==> config.mk <==
export PLATFORM = ihp-sg13g2
export DESIGN_NAME = spi_slave_regfile
export DESIGN_NICKNAME = d
export VERILOG_FILES = /design/src/rtl/spi_pkg.sv /design/src/rtl/spi_slave_shifter.sv /design/src/rtl/spi_slave_regfile.sv
export SDC_FILE = /design/constraint.sdc
export NUM_CORES = 1
export LEC_CHECK = 0
export ABC_AREA = 1
export BUFFER_PORTS_ARGS = -buffer_cell sg13g2_buf_2
export CORE_ASPECT_RATIO = 1.75
export CORE_UTILIZATION = 57
export CTS_CLUSTER_DIAMETER = 200
export DETAILED_ROUTE_END_ITERATION = 10
export PLACE_DENSITY = 0.82
export SETUP_SLACK_MARGIN = 0.3
export SLEW_MARGIN = 10
export SYNTH_ARGS = -nofsm -noshare
export SYNTH_HDL_FRONTEND = slang
export SYNTH_SLANG_ARGS = --single-unit
==> constraint.sdc <==
create_clock -name SCLK -period 17.2 [get_ports SCLK]
set_input_delay 2.58 -clock SCLK [delete_from_list [all_inputs] [get_ports SCLK]]
set_output_delay 2.58 -clock SCLK [all_outputs]
set_load 0.03 [all_outputs]
==> src/rtl/spi_pkg.sv <==
// Shared frame layout, widths and FSM encoding for the SPI slave register file.
package spi_pkg;

   localparam int unsigned FRAME_BITS = 41;
   localparam int unsigned HDR_BITS   = 9;
   localparam int unsigned WR_RD_BIT  = 40;
   localparam int unsigned CS_BIT     = 39;
   localparam int unsigned ADDR_MSB   = 38;
   localparam int unsigned ADDR_LSB   = 32;
   localparam int unsigned DATA_W     = 32;
   localparam int unsigned ADDR_W     = 7;
   localparam int unsigned CNT_W      = 6;
   localparam int unsigned ERRCNT_W   = 16;

   localparam logic [ADDR_W-1:0] ERRCNT_ADDR = 7'h7F;

   typedef enum logic [2:0] {
      ST_IDLE,
      ST_HDR,
      ST_DATA,
      ST_DONE,
      ST_COMMIT
   } spi_state_e;

endpackage

==> src/rtl/spi_slave_shifter.sv <==
// spi_clk edge detection, rx/tx shift registers and the received-bit counter.
module spi_slave_shifter
   import spi_pkg::*;
(
   input  logic                  i_clk,
   input  logic                  i_rst,
   input  logic                  i_spi_clk,
   input  logic                  i_spi_mosi,
   input  logic                  i_spi_cs_n,
   input  logic                  i_clr,
   input  logic                  i_tx_clr,
   input  logic                  i_tx_load,
   input  logic                  i_tx_shift,
   input  logic [DATA_W-1:0]     i_tx_data,
   output logic                  o_rise_c,
   output logic                  o_fall_c,
   output logic [FRAME_BITS-1:0] o_rx,
   output logic [CNT_W-1:0]      o_bit_cnt,
   output logic                  o_miso
);

   logic                  r_clk_d;
   logic [FRAME_BITS-1:0] r_rx;
   logic [CNT_W-1:0]      r_bit_cnt;
   logic [DATA_W-1:0]     r_tx;
   logic                  w_shift;
   logic [FRAME_BITS-1:0] w_rx_base;
   logic [CNT_W-1:0]      w_cnt_base;

   assign o_rise_c = i_spi_clk & ~r_clk_d;
   assign o_fall_c = ~i_spi_clk & r_clk_d;
   assign w_shift  = o_rise_c & ~i_spi_cs_n;

   // A rise landing on the same cycle as the clear still counts as bit 0.
   assign w_rx_base  = i_clr ? '0 : r_rx;
   assign w_cnt_base = i_clr ? '0 : r_bit_cnt;

   always_ff @(posedge i_clk or posedge i_rst) begin
      if (i_rst) begin
         r_clk_d   <= 1'b0;
         r_rx      <= '0;
         r_bit_cnt <= '0;
         r_tx      <= '0;
      end else begin
         r_clk_d <= i_spi_clk;
         if (w_shift) begin
            r_rx      <= {w_rx_base[FRAME_BITS-2:0], i_spi_mosi};
            r_bit_cnt <= (&w_cnt_base) ? w_cnt_base : w_cnt_base + CNT_W'(1);
         end else begin
            r_rx      <= w_rx_base;
            r_bit_cnt <= w_cnt_base;
         end
         if (i_tx_clr)
            r_tx <= '0;
         else if (i_tx_load)
            r_tx <= i_tx_data;
         else if (i_tx_shift)
            r_tx <= {r_tx[DATA_W-2:0], 1'b0};
      end
   end

   assign o_rx      = r_rx;
   assign o_bit_cnt = r_bit_cnt;
   assign o_miso    = r_tx[DATA_W-1];

endmodule

==> src/rtl/spi_slave_regfile.sv <==
// SPI slave endpoint for 41-bit frames backed by a DEPTH x 32-bit register file.
// Define SPI_SLAVE_ERRCNT_EN to add a saturating frame-error counter at ERRCNT_ADDR.
module spi_slave_regfile
   import spi_pkg::*;
#(
   parameter int unsigned CS_ID = 0,
   parameter int unsigned DEPTH = 16
)(
   input  logic                    SCLK,
   input  logic                    SRESET,
   input  logic                    spi_clk,
   input  logic                    spi_mosi,
   input  logic                    spi_cs_n,
   output logic                    spi_miso,
   output logic [DEPTH*DATA_W-1:0] reg_q,
   output logic                    wr_strobe,
   output logic [ADDR_W-1:0]       wr_addr,
   output logic [DATA_W-1:0]       wr_data,
   output logic                    frame_err
);

   spi_state_e              r_state;
   logic                    r_first;
   logic                    r_over;
   logic [DEPTH*DATA_W-1:0] r_reg_q;
   logic                    r_wr_strobe;
   logic [ADDR_W-1:0]       r_wr_addr;
   logic [DATA_W-1:0]       r_wr_data;
   logic                    r_frame_err;

   logic                  w_rise, w_fall, w_clr, w_miso;
   logic                  w_tx_clr, w_tx_load, w_tx_shift, w_leave_data;
   logic [FRAME_BITS-1:0] w_rx;
   logic [CNT_W-1:0]      w_bit_cnt;
   logic [DATA_W-1:0]     w_rd_data, w_tx_data;
   logic [ADDR_W-1:0]     w_fr_addr;
   logic [DATA_W-1:0]     w_fr_data;
   logic                  w_frame_ok, w_is_cnt, w_wr_ok;

   spi_slave_shifter u_shifter (
      .i_clk      (SCLK),
      .i_rst      (SRESET),
      .i_spi_clk  (spi_clk),
      .i_spi_mosi (spi_mosi),
      .i_spi_cs_n (spi_cs_n),
      .i_clr      (w_clr),
      .i_tx_clr   (w_tx_clr),
      .i_tx_load  (w_tx_load),
      .i_tx_shift (w_tx_shift),
      .i_tx_data  (w_tx_data),
      .o_rise_c   (w_rise),
      .o_fall_c   (w_fall),
      .o_rx       (w_rx),
      .o_bit_cnt  (w_bit_cnt),
      .o_miso     (w_miso)
   );

`ifdef SPI_SLAVE_ERRCNT_EN
   logic [ERRCNT_W-1:0] r_err_cnt;
   assign w_is_cnt = (w_fr_addr == ERRCNT_ADDR);
`else
   assign w_is_cnt = 1'b0;
`endif

   // Header sits in rx[8:0] at the first DATA fall: rx[8] = wr_rd, rx[6:0] = addr.
   always_comb begin
      w_rd_data = '0;
      for (int i = 0; i < DEPTH; i++)
         if (w_rx[ADDR_W-1:0] == ADDR_W'(i))
            w_rd_data = r_reg_q[DATA_W*i +: DATA_W];
`ifdef SPI_SLAVE_ERRCNT_EN
      if (w_rx[ADDR_W-1:0] == ERRCNT_ADDR)
         w_rd_data = {{(DATA_W-ERRCNT_W){1'b0}}, r_err_cnt};
`endif
   end

   assign w_tx_data    = w_rx[HDR_BITS-1] ? '0 : w_rd_data;
   assign w_clr        = (r_state == ST_IDLE) & ~spi_cs_n;
   assign w_leave_data = spi_cs_n | (w_rise & (w_bit_cnt == CNT_W'(FRAME_BITS-1)));
   assign w_tx_clr     = (r_state != ST_DATA) | w_leave_data;
   assign w_tx_load    = (r_state == ST_DATA) & w_fall & r_first;
   assign w_tx_shift   = (r_state == ST_DATA) & w_fall & ~r_first;

   assign w_fr_addr  = w_rx[ADDR_MSB:ADDR_LSB];
   assign w_fr_data  = w_rx[DATA_W-1:0];
   assign w_frame_ok = ~r_over & (w_bit_cnt == CNT_W'(FRAME_BITS));
   assign w_wr_ok    = (w_rx[CS_BIT] == 1'(CS_ID)) &
                       ((w_fr_addr < ADDR_W'(DEPTH)) | w_is_cnt);

   always_ff @(posedge SCLK or posedge SRESET) begin
      if (SRESET) begin
         r_state     <= ST_IDLE;
         r_first     <= 1'b0;
         r_over      <= 1'b0;
         r_reg_q     <= '0;
         r_wr_strobe <= 1'b0;
         r_wr_addr   <= '0;
         r_wr_data   <= '0;
         r_frame_err <= 1'b0;
      end else begin
         r_wr_strobe <= 1'b0;
         r_frame_err <= 1'b0;
         case (r_state)
            ST_IDLE: begin
               if (!spi_cs_n) begin
                  r_over  <= 1'b0;
                  r_state <= ST_HDR;
               end
            end
            ST_HDR: begin
               if (spi_cs_n) begin
                  r_frame_err <= 1'b1;
                  r_state     <= ST_IDLE;
               end else if (w_rise && w_bit_cnt == CNT_W'(HDR_BITS-1)) begin
                  r_first <= 1'b1;
                  r_state <= ST_DATA;
               end
            end
            ST_DATA: begin
               if (spi_cs_n) begin
                  r_frame_err <= 1'b1;
                  r_state     <= ST_IDLE;
               end else begin
                  if (w_fall)
                     r_first <= 1'b0;
                  if (w_rise && w_bit_cnt == CNT_W'(FRAME_BITS-1))
                     r_state <= ST_DONE;
               end
            end
            ST_DONE: begin
               if (w_rise && !spi_cs_n)
                  r_over <= 1'b1;
               if (spi_cs_n)
                  r_state <= ST_COMMIT;
            end
            ST_COMMIT: begin
               r_state <= ST_IDLE;
               if (!w_frame_ok) begin
                  r_frame_err <= 1'b1;
               end else if (w_rx[WR_RD_BIT]) begin
                  if (w_wr_ok) begin
                     r_wr_strobe <= 1'b1;
                     r_wr_addr   <= w_fr_addr;
                     r_wr_data   <= w_fr_data;
                     for (int i = 0; i < DEPTH; i++)
                        if (w_fr_addr == ADDR_W'(i))
                           r_reg_q[DATA_W*i +: DATA_W] <= w_fr_data;
                  end else begin
                     r_frame_err <= 1'b1;
                  end
               end
            end
            default: r_state <= ST_IDLE;
         endcase
      end
   end

`ifdef SPI_SLAVE_ERRCNT_EN
   // Counts each frame_err pulse the cycle after it; a committed write to ERRCNT_ADDR clears it.
   always_ff @(posedge SCLK or posedge SRESET) begin
      if (SRESET)
         r_err_cnt <= '0;
      else if (r_state == ST_COMMIT && w_frame_ok && w_rx[WR_RD_BIT] && w_wr_ok && w_is_cnt)
         r_err_cnt <= '0;
      else if (r_frame_err && !(&r_err_cnt))
         r_err_cnt <= r_err_cnt + ERRCNT_W'(1);
   end
`endif

   assign spi_miso  = w_miso;
   assign reg_q     = r_reg_q;
   assign wr_strobe = r_wr_strobe;
   assign wr_addr   = r_wr_addr;
   assign wr_data   = r_wr_data;
   assign frame_err = r_frame_err;

endmodule

---- Yosys cells after proc, flatten, opt, wreduce, memory -nomap -nowiden ----
Index checks and enable logic that the tools add are counted.
word-level totals
  logic and storage cells ................. 177
  input port bits ......................... 5
  register bits after elaboration ......... 638
cells by class
  $add $sub $neg .......................... 1
  muxes and demuxes ....................... 49
  reductions and logical operators ........ 33
  equality and inequality tests ........... 47
  $lt $le $gt $ge ......................... 1
  bitwise operators ....................... 18
operators with widths
  cell                                                    count
  2-to-1 mux 32 bit                                       20
  equality test 7 x 4 -> 1 bit (second input constant)    16
  AND reduction 5 bit                                     17
  2-to-1 mux 41 bit                                       2
  equality test 7 x 3 -> 1 bit (second input constant)    8
  equality test 7 x 2 -> 1 bit (second input constant)    4
  2-to-1 mux 3 bit                                        6
  2-to-1 mux 6 bit                                        3
  equality test 7 x 1 -> 1 bit (second input constant)    2
  zero test 7 bit                                         2
  2-to-1 mux 1 bit                                        14
  inequality test 2 bit (second input constant)           7
  equality test 6 bit (second input constant)             2
  case mux 3 bit (4 select lines)                         1
  AND 1 bit                                               10
  AND reduction 4 bit                                     2
  < comparator 7 x 5 -> 1 bit (second input constant)     1
  adder 6 x 1 -> 6 bit (second input constant)            1
  equality test 3 x 2 -> 1 bit (second input constant)    2
  equality test 6 x 4 -> 1 bit (second input constant)    1
  inequality test 3 x 2 -> 1 bit (second input constant)  2
  inverter 1 bit                                          6
  case mux 1 bit (2 select lines)                         3
  AND reduction 6 bit                                     1
  11 further kinds                                        16

---- Longest topological paths before layout ----
  depth in word-level cells ............... 20
  gate-level depth with buffers ........... 16
  gate-level depth less buffers ........... 12

---- Modules after synthesis ----
From an unflattened synthesis, not the netlist that was laid out.
second synthesis, totals
  cell total of the unflattened synthesis .. 3489
  area, all modules ....................... 57275.7 um2
modules (own cells, without submodules)
  module             area each (um2)  cells an instance  seq. area each (um2)  instances
  spi_slave_regfile  49995.7          3093               27335.8               1
  spi_slave_shifter  7280.0           396                3919.1                1

---- Least setup slack after synthesis ----
Ideal clock, no wire load.
  path type ............................... in2reg
  from .................................... input spi_cs_n
  to ...................................... register u_shifter.r_bit_cnt[4] (netlist: u_shifter.o_bit_cnt[4])
  library setup time ...................... 0.125 ns
  slack ................................... 13.695 ns
  cell stages on the path ................. 14
  data required time ...................... 17.075 ns
  arrival ................................. 3.380 ns
  path buffers ............................ 2
  cell sequence ........................... buf_2 inv_2 nand2_1 inv_2 nand2_1 buf_2 nor2_2 nand2_1 inv_2 nand2_1 nor2b_1 inv_1 nor2_1 a22oi_1
on the way
  longest elaborated chain between the ends .. 6
ends and longest elaborated chain
  element                                                             RTL line                                          source
  from (decl)                                                         spi_slave_regfile.sv:13                           input logic spi_cs_n,
  inverter 1 bit *                                                    spi_slave_shifter.sv:32, spi_slave_regfile.sv:78
  AND 1 bit                                                           spi_slave_regfile.sv:78                           assign w_clr = (r_state == ST_IDLE) & ~spi_cs_n;
  2-to-1 mux 6 bit                                                    spi_slave_shifter.sv:36                           assign w_cnt_base = i_clr ? '0 : r_bit_cnt;
  adder 6 x 1 -> 6 bit / AND reduction 6 bit (equally long branches)  spi_slave_shifter.sv:48                           r_bit_cnt <= (&w_cnt_base) ? w_cnt_base : w_cnt_base + CNT_W'(1);
  2-to-1 mux 6 bit                                                    spi_slave_shifter.sv:48
  2-to-1 mux 6 bit *                                                  spi_slave_shifter.sv:46                           if (w_shift) begin
  to (signal assigned)                                                spi_slave_shifter.sv:48
  to (signal assigned)                                                spi_slave_shifter.sv:51                           r_bit_cnt <= w_cnt_base;
  to (decl)                                                           spi_slave_shifter.sv:24                           logic [CNT_W-1:0] r_bit_cnt;
Mark *: on every way between the ends. The rest lies on a longest branch, timed or not.
A chain may end at the register's enable or synchronous reset.

==> flow_results.org <==
** Global routing
- The initial antenna violation count is 0.
- Overall routing resource usage :: between 10% and 20%
- For this run, global-route usage on Metal3 was measured as between 20% and 30%.
- In the global route stage, Metal2 resource usage came out at a little under half.
- Metal4 routing resource usage after global routing :: 4.721%
- Pin count of the biggest net entering global routing :: 17
- Total congestion overflow after global routing :: 0
- Global-route layer with the greatest usage :: Metal2
- Number of global-route vias before repair :: about 28000
- The first global-routing pass estimated about 250000 microns of wire.

** Pwr
- Cell area power density :: around 50 nW/um^2
- Maximum VDD drop :: around 1.9 mV
- Cell internal pwr :: 0.002863 W
- The clock network burns a little under two fifths of the power.
- In this run, the combinational gates consume between 3 and 4% of the power.
- Sequential Power Share :: between 50% and 60%
- For this design the static power due to leakage is around 2700 nW.
- For this design the total switching power over the nets is 0.0005377 W.
- Sw frac :: around 16%
- PnR Total Power :: 0.003403 W

** Critical path
- STA classifies the critical path startpoint as a primary input.
- The worst register-to-register path ends at u_shifter.r_tx[24].
- At the worst endpoint, the required time is roughly 17 ns.
- Setup slack on the worst reg-to-reg path comes out at 14.32 ns.
- Delay of the slowest cell on the worst path :: ~0.26 ns
- The worst register-to-register path has a depth of 17.
- In this run the worst setup path begins at SRESET.
- Cell with the most instances on the worst path :: sg13g2_buf_1
- CP Class :: in -> async
- In this run the critical register-to-register path is launched from u_shifter.o_rx[6].
- Maximum net fanout on the critical path :: 8
- Series of cell instances along the critical path :: buf_2, inv_1, buf_1, buf_1, buf_1, buf_1, buf_1, buf_1, buf_1, buf_1
- The worst setup path is captured at an asynchronous set/reset pin.
- Crit path to :: reg_q[502]
- On the critical path, the stage with the largest delay is an instance of sg13g2_buf_1.
- Data arrives at the worst endpoint at about 4.5 ns.

** Timing
- Hold violation total from the final report :: 0
- For this run, the top clock speed supported by timing is 0.2287 GHz.
- Setup TNS after final layout :: 0 ns
- Final clock period utilization by the worst path :: 25.43%
- Setup repair after global routing missed its margin :: false
- Clock tree skew after final layout :: ~0.012 ns
- Setup violations remaining at the end of the flow were counted as 0.
- The final count of pins violating max slew was 0.
- The routed design could run at a clock period as short as about 4.4 ns.
- Measured against its own limit, the worst slew margin works out to 74.64%.
- For the pin with the worst max-slew slack, the measured transition is roughly 0.64 ns.
- The number of max-fanout violations in the final report came to 1.

** Clock network
- Number of buffers created by CTS :: slightly below 100
- TritonCTS clock tree :: done
- The tree is rooted in a sg13g2_buf_16.
- Largest buffer count on any clock path :: 3
- Clock-pin slew was measured on the worst setup and hold paths at 0.02 ns.
- Htree depth :: 4
- Postcts setup bufs :: 0
- Post-cts resize count :: 0
- Clk Latency, worst-skew pair :: roughly 0.33 ns
- For this design, the sink count on the clock tree is about 640.
- Cts-stage hold buffer count :: 0

** Yosys
- After synthesis, flip-flops and latches occupy a little over half of the total area.
- Average size of a mapped cell :: between 15 and 20 sq um
- Post-synthesis cell type count :: 26
- Synthesized instance count :: about 4000
- Number of register bits inferred by synthesis :: ~640
- After synthesis the cells add up to between 60000 and 70000 sq um.
- In the synthesized netlist the dominant register cell turns out to be sg13g2_dfrbpq_1.
- When the netlist entered floorplanning its net count stood at ~4000.
- For this run, the number of Yosys warnings is 1.

** Drt
- Sum of routed wire segments on Metal2 :: 85790 microns
- In the routed layout, each cell is associated on average with a via count of around 6.8.
- In this run, the number of DRC markers left after iteration 0 of detailed routing was around 3700.
- Wire length on Metal3 :: between 60000 and 70000 microns
- Wire length on Metal4 :: slightly below 30000 microns
- The count of nets left with antenna violations once routing finished came out at 0.
- The routed design has 181900 microns of wire.
- The first TritonRoute pass finished after 7 iterations.
- Routed wire length per instance :: about 37 microns
- The routed layout has roughly 33000 vias.
- Remaining DRCs :: 0

** Cells and area
- After the flow finishes, the layout carries non-filler instances totaling around 4900.
- Count of nets after finishing :: 4857
- Relative area change from synthesis to final layout :: 13.78%
- The post-route netlist has between 10% and 20% of its cells at a drive strength greater than 1.
- 0 antenna diodes ended up in the layout.
- Cells fill around 65% of the core in the end.
- Area of all placed cells without fillers :: roughly 68000 sq um
- Filler cell count in the final layout :: 5207

** Job
- The tool flagged a number of max-cap violations equal to 0.

** Placement
- Once detailed placement completed, the half-perimeter wirelength came to 149000 microns.
- IO buf count :: 558
- Routability-driven placement congestion ratio :: roughly 0.65
- Counting tap cells, the placed design contains a total of 4753 instances.
- Placement-stage cell area :: 63970 sq um

** Floorplan
- Measured along the x axis, the die boundary spans 280.5 microns.
- The floorplan step set the die height to about 460 microns.
- Once the floorplan was initialized, standard cells occupied ~57% of the core.
- After floorplanning, the core was sized to cover approximately 100000 sq um.
- The floorplan step defined a die boundary enclosing about 130000 sq um.
- Row generation in the floorplan step produced 113 rows.
- Number of well taps :: 0
- Pin placement for this block handled ~560 I/O pins.

** Run status
- Outcome :: complete, but fails checks
- Violations in the final reports :: max-fanout violations

** Worst hold path
- Class of the tightest hold or removal check :: reg -> reg
==> synth_stat cells, types with 3 or more instances <==
cell / instances / area, sq um
sg13g2_inv_1: 555 / 3021
sg13g2_buf_2: 82 / 743.9
sg13g2_nand2b_1: 3 / 27.22
sg13g2_nor2_2: 7 / 76.20
sg13g2_buf_4: 70 / 1016
sg13g2_buf_1: 98 / 711.2
sg13g2_nor2b_1: 8 / 72.58
sg13g2_nand2_2: 186 / 2025
sg13g2_inv_2: 5 / 36.29
sg13g2_nor3_2: 3 / 48.99
sg13g2_buf_16: 48 / 2177
sg13g2_nor3_1: 501 / 4545
sg13g2_buf_8: 14 / 330.2
sg13g2_nor2_1: 345 / 2504
sg13g2_nand2_1: 792 / 5748
sg13g2_a21oi_1: 5 / 45.36
sg13g2_o21ai_1: 595 / 5398
sg13g2_nand4_1: 7 / 76.20
sg13g2_a22oi_1: 6 / 65.09
sg13g2_nand3_1: 11 / 99.79
sg13g2_dfrbpq_1: 638 / 31250
==> worst min path at each step <==
stage,startpoint,end,slack (ns),cells past startpoint
floorplan,u_shifter.o_rx[10],u_shifter.o_rx[10],0.27,2
global placement,wr_addr[5],wr_addr[5],0.27,1
detailed placement,wr_addr[4],wr_addr[4],0.27,1
CTS,wr_addr[4],wr_addr[4],0.28,1
global route,wr_addr[6],wr_addr[6],0.29,1
finish,wr_addr[4],wr_addr[4],0.28,1
==> stage by stage <==
| stage | setup WS [ns] | hold WS [ns] |
|---|---|---|
| 6_report | 12.83 | 0.2755 |
| 5_1_grt | 12.77 | 0.2887 |
| 4_1_cts | 12.92 | 0.2764 |
| 3_5_place_dp | 12.55 | 0.2690 |
| 3_3_place_gp | 12.60 | 0.2680 |
| 2_1_floorplan | 3.712 | 0.2679 |
==> cell usage in the layout, fill, tap and decap left out <==
cell type,instances
sg13g2_nor3_2,3
sg13g2_buf_1,522
sg13g2_buf_16,97
sg13g2_nand2_2,186
sg13g2_a22oi_1,6
sg13g2_o21ai_1,595
sg13g2_nand3_1,11
sg13g2_nor2_1,345
sg13g2_and3_1,2
sg13g2_nor4_1,1
sg13g2_inv_1,555
sg13g2_nor3_1,501
sg13g2_nor2b_1,8
sg13g2_a21oi_1,5
sg13g2_nor2_2,7
sg13g2_inv_4,1
sg13g2_nand2b_1,3
sg13g2_buf_2,558
sg13g2_and4_1,1
sg13g2_nand2_1,792
sg13g2_inv_2,6
sg13g2_nand4_1,7
sg13g2_dfrbpq_1,638
sg13g2_inv_8,1
==> sequential cells by signal (all words and copies together) (netlist names) <==
signal / count
frame_err: 1
reg_q: 512
r_state: 3
u_shifter.o_rx: 41
r_over: 1
wr_strobe: 1
u_shifter.o_bit_cnt: 6
u_shifter.r_clk_d: 1
u_shifter.r_tx: 32
wr_data: 32
wr_addr: 7
r_first: 1
==> cell type report <==
type / instances / area (sq um) / share of cell area [%]
clock buffer: 97 / 4400 / 6.434
clock inverter: 1 / 7.258 / 0.01061
inverter: 562 / 3086 / 4.513
multi-input combinational: 2473 / 20780 / 30.39
sequential: 638 / 31250 / 45.71
timing repair buffer: 1080 / 8851 / 12.94
==> cell families after synthesis <==
logic type	count (synthesis)	synth area share, %
buffers and inverters	874	13.42
flip-flops	638	52.00
AO/OA/AOI/OAI	606	9.165
AND/OR/NAND/NOR	1867	25.41
==> power by group through the flow <==
stage	logic [W]	registers (W)	clock network [W]
floorplan	0.0000845	0.00210	0
global placement	0.000117	0.00204	0
detailed placement	0.000119	0.00204	0
CTS	0.000121	0.00202	0.00124
global route	0.000134	0.00202	0.00130
finish	0.000125	0.00202	0.00125
==> worst max-delay path: cells and delay by family <==
| family | cells | cell delay [ns] |
|---|---|---|
| buffers and inverters | 10 | 1.94 |
==> layer usage <==
layer / part of all wire [%] / up-vias
Metal5: 0.19 / -
Metal4: 16 / 70
Metal3: 37 / 2629
Metal2: 47 / 15420
Metal1: - / 14740
Note: power is estimated with default switching activity, not from simulation.
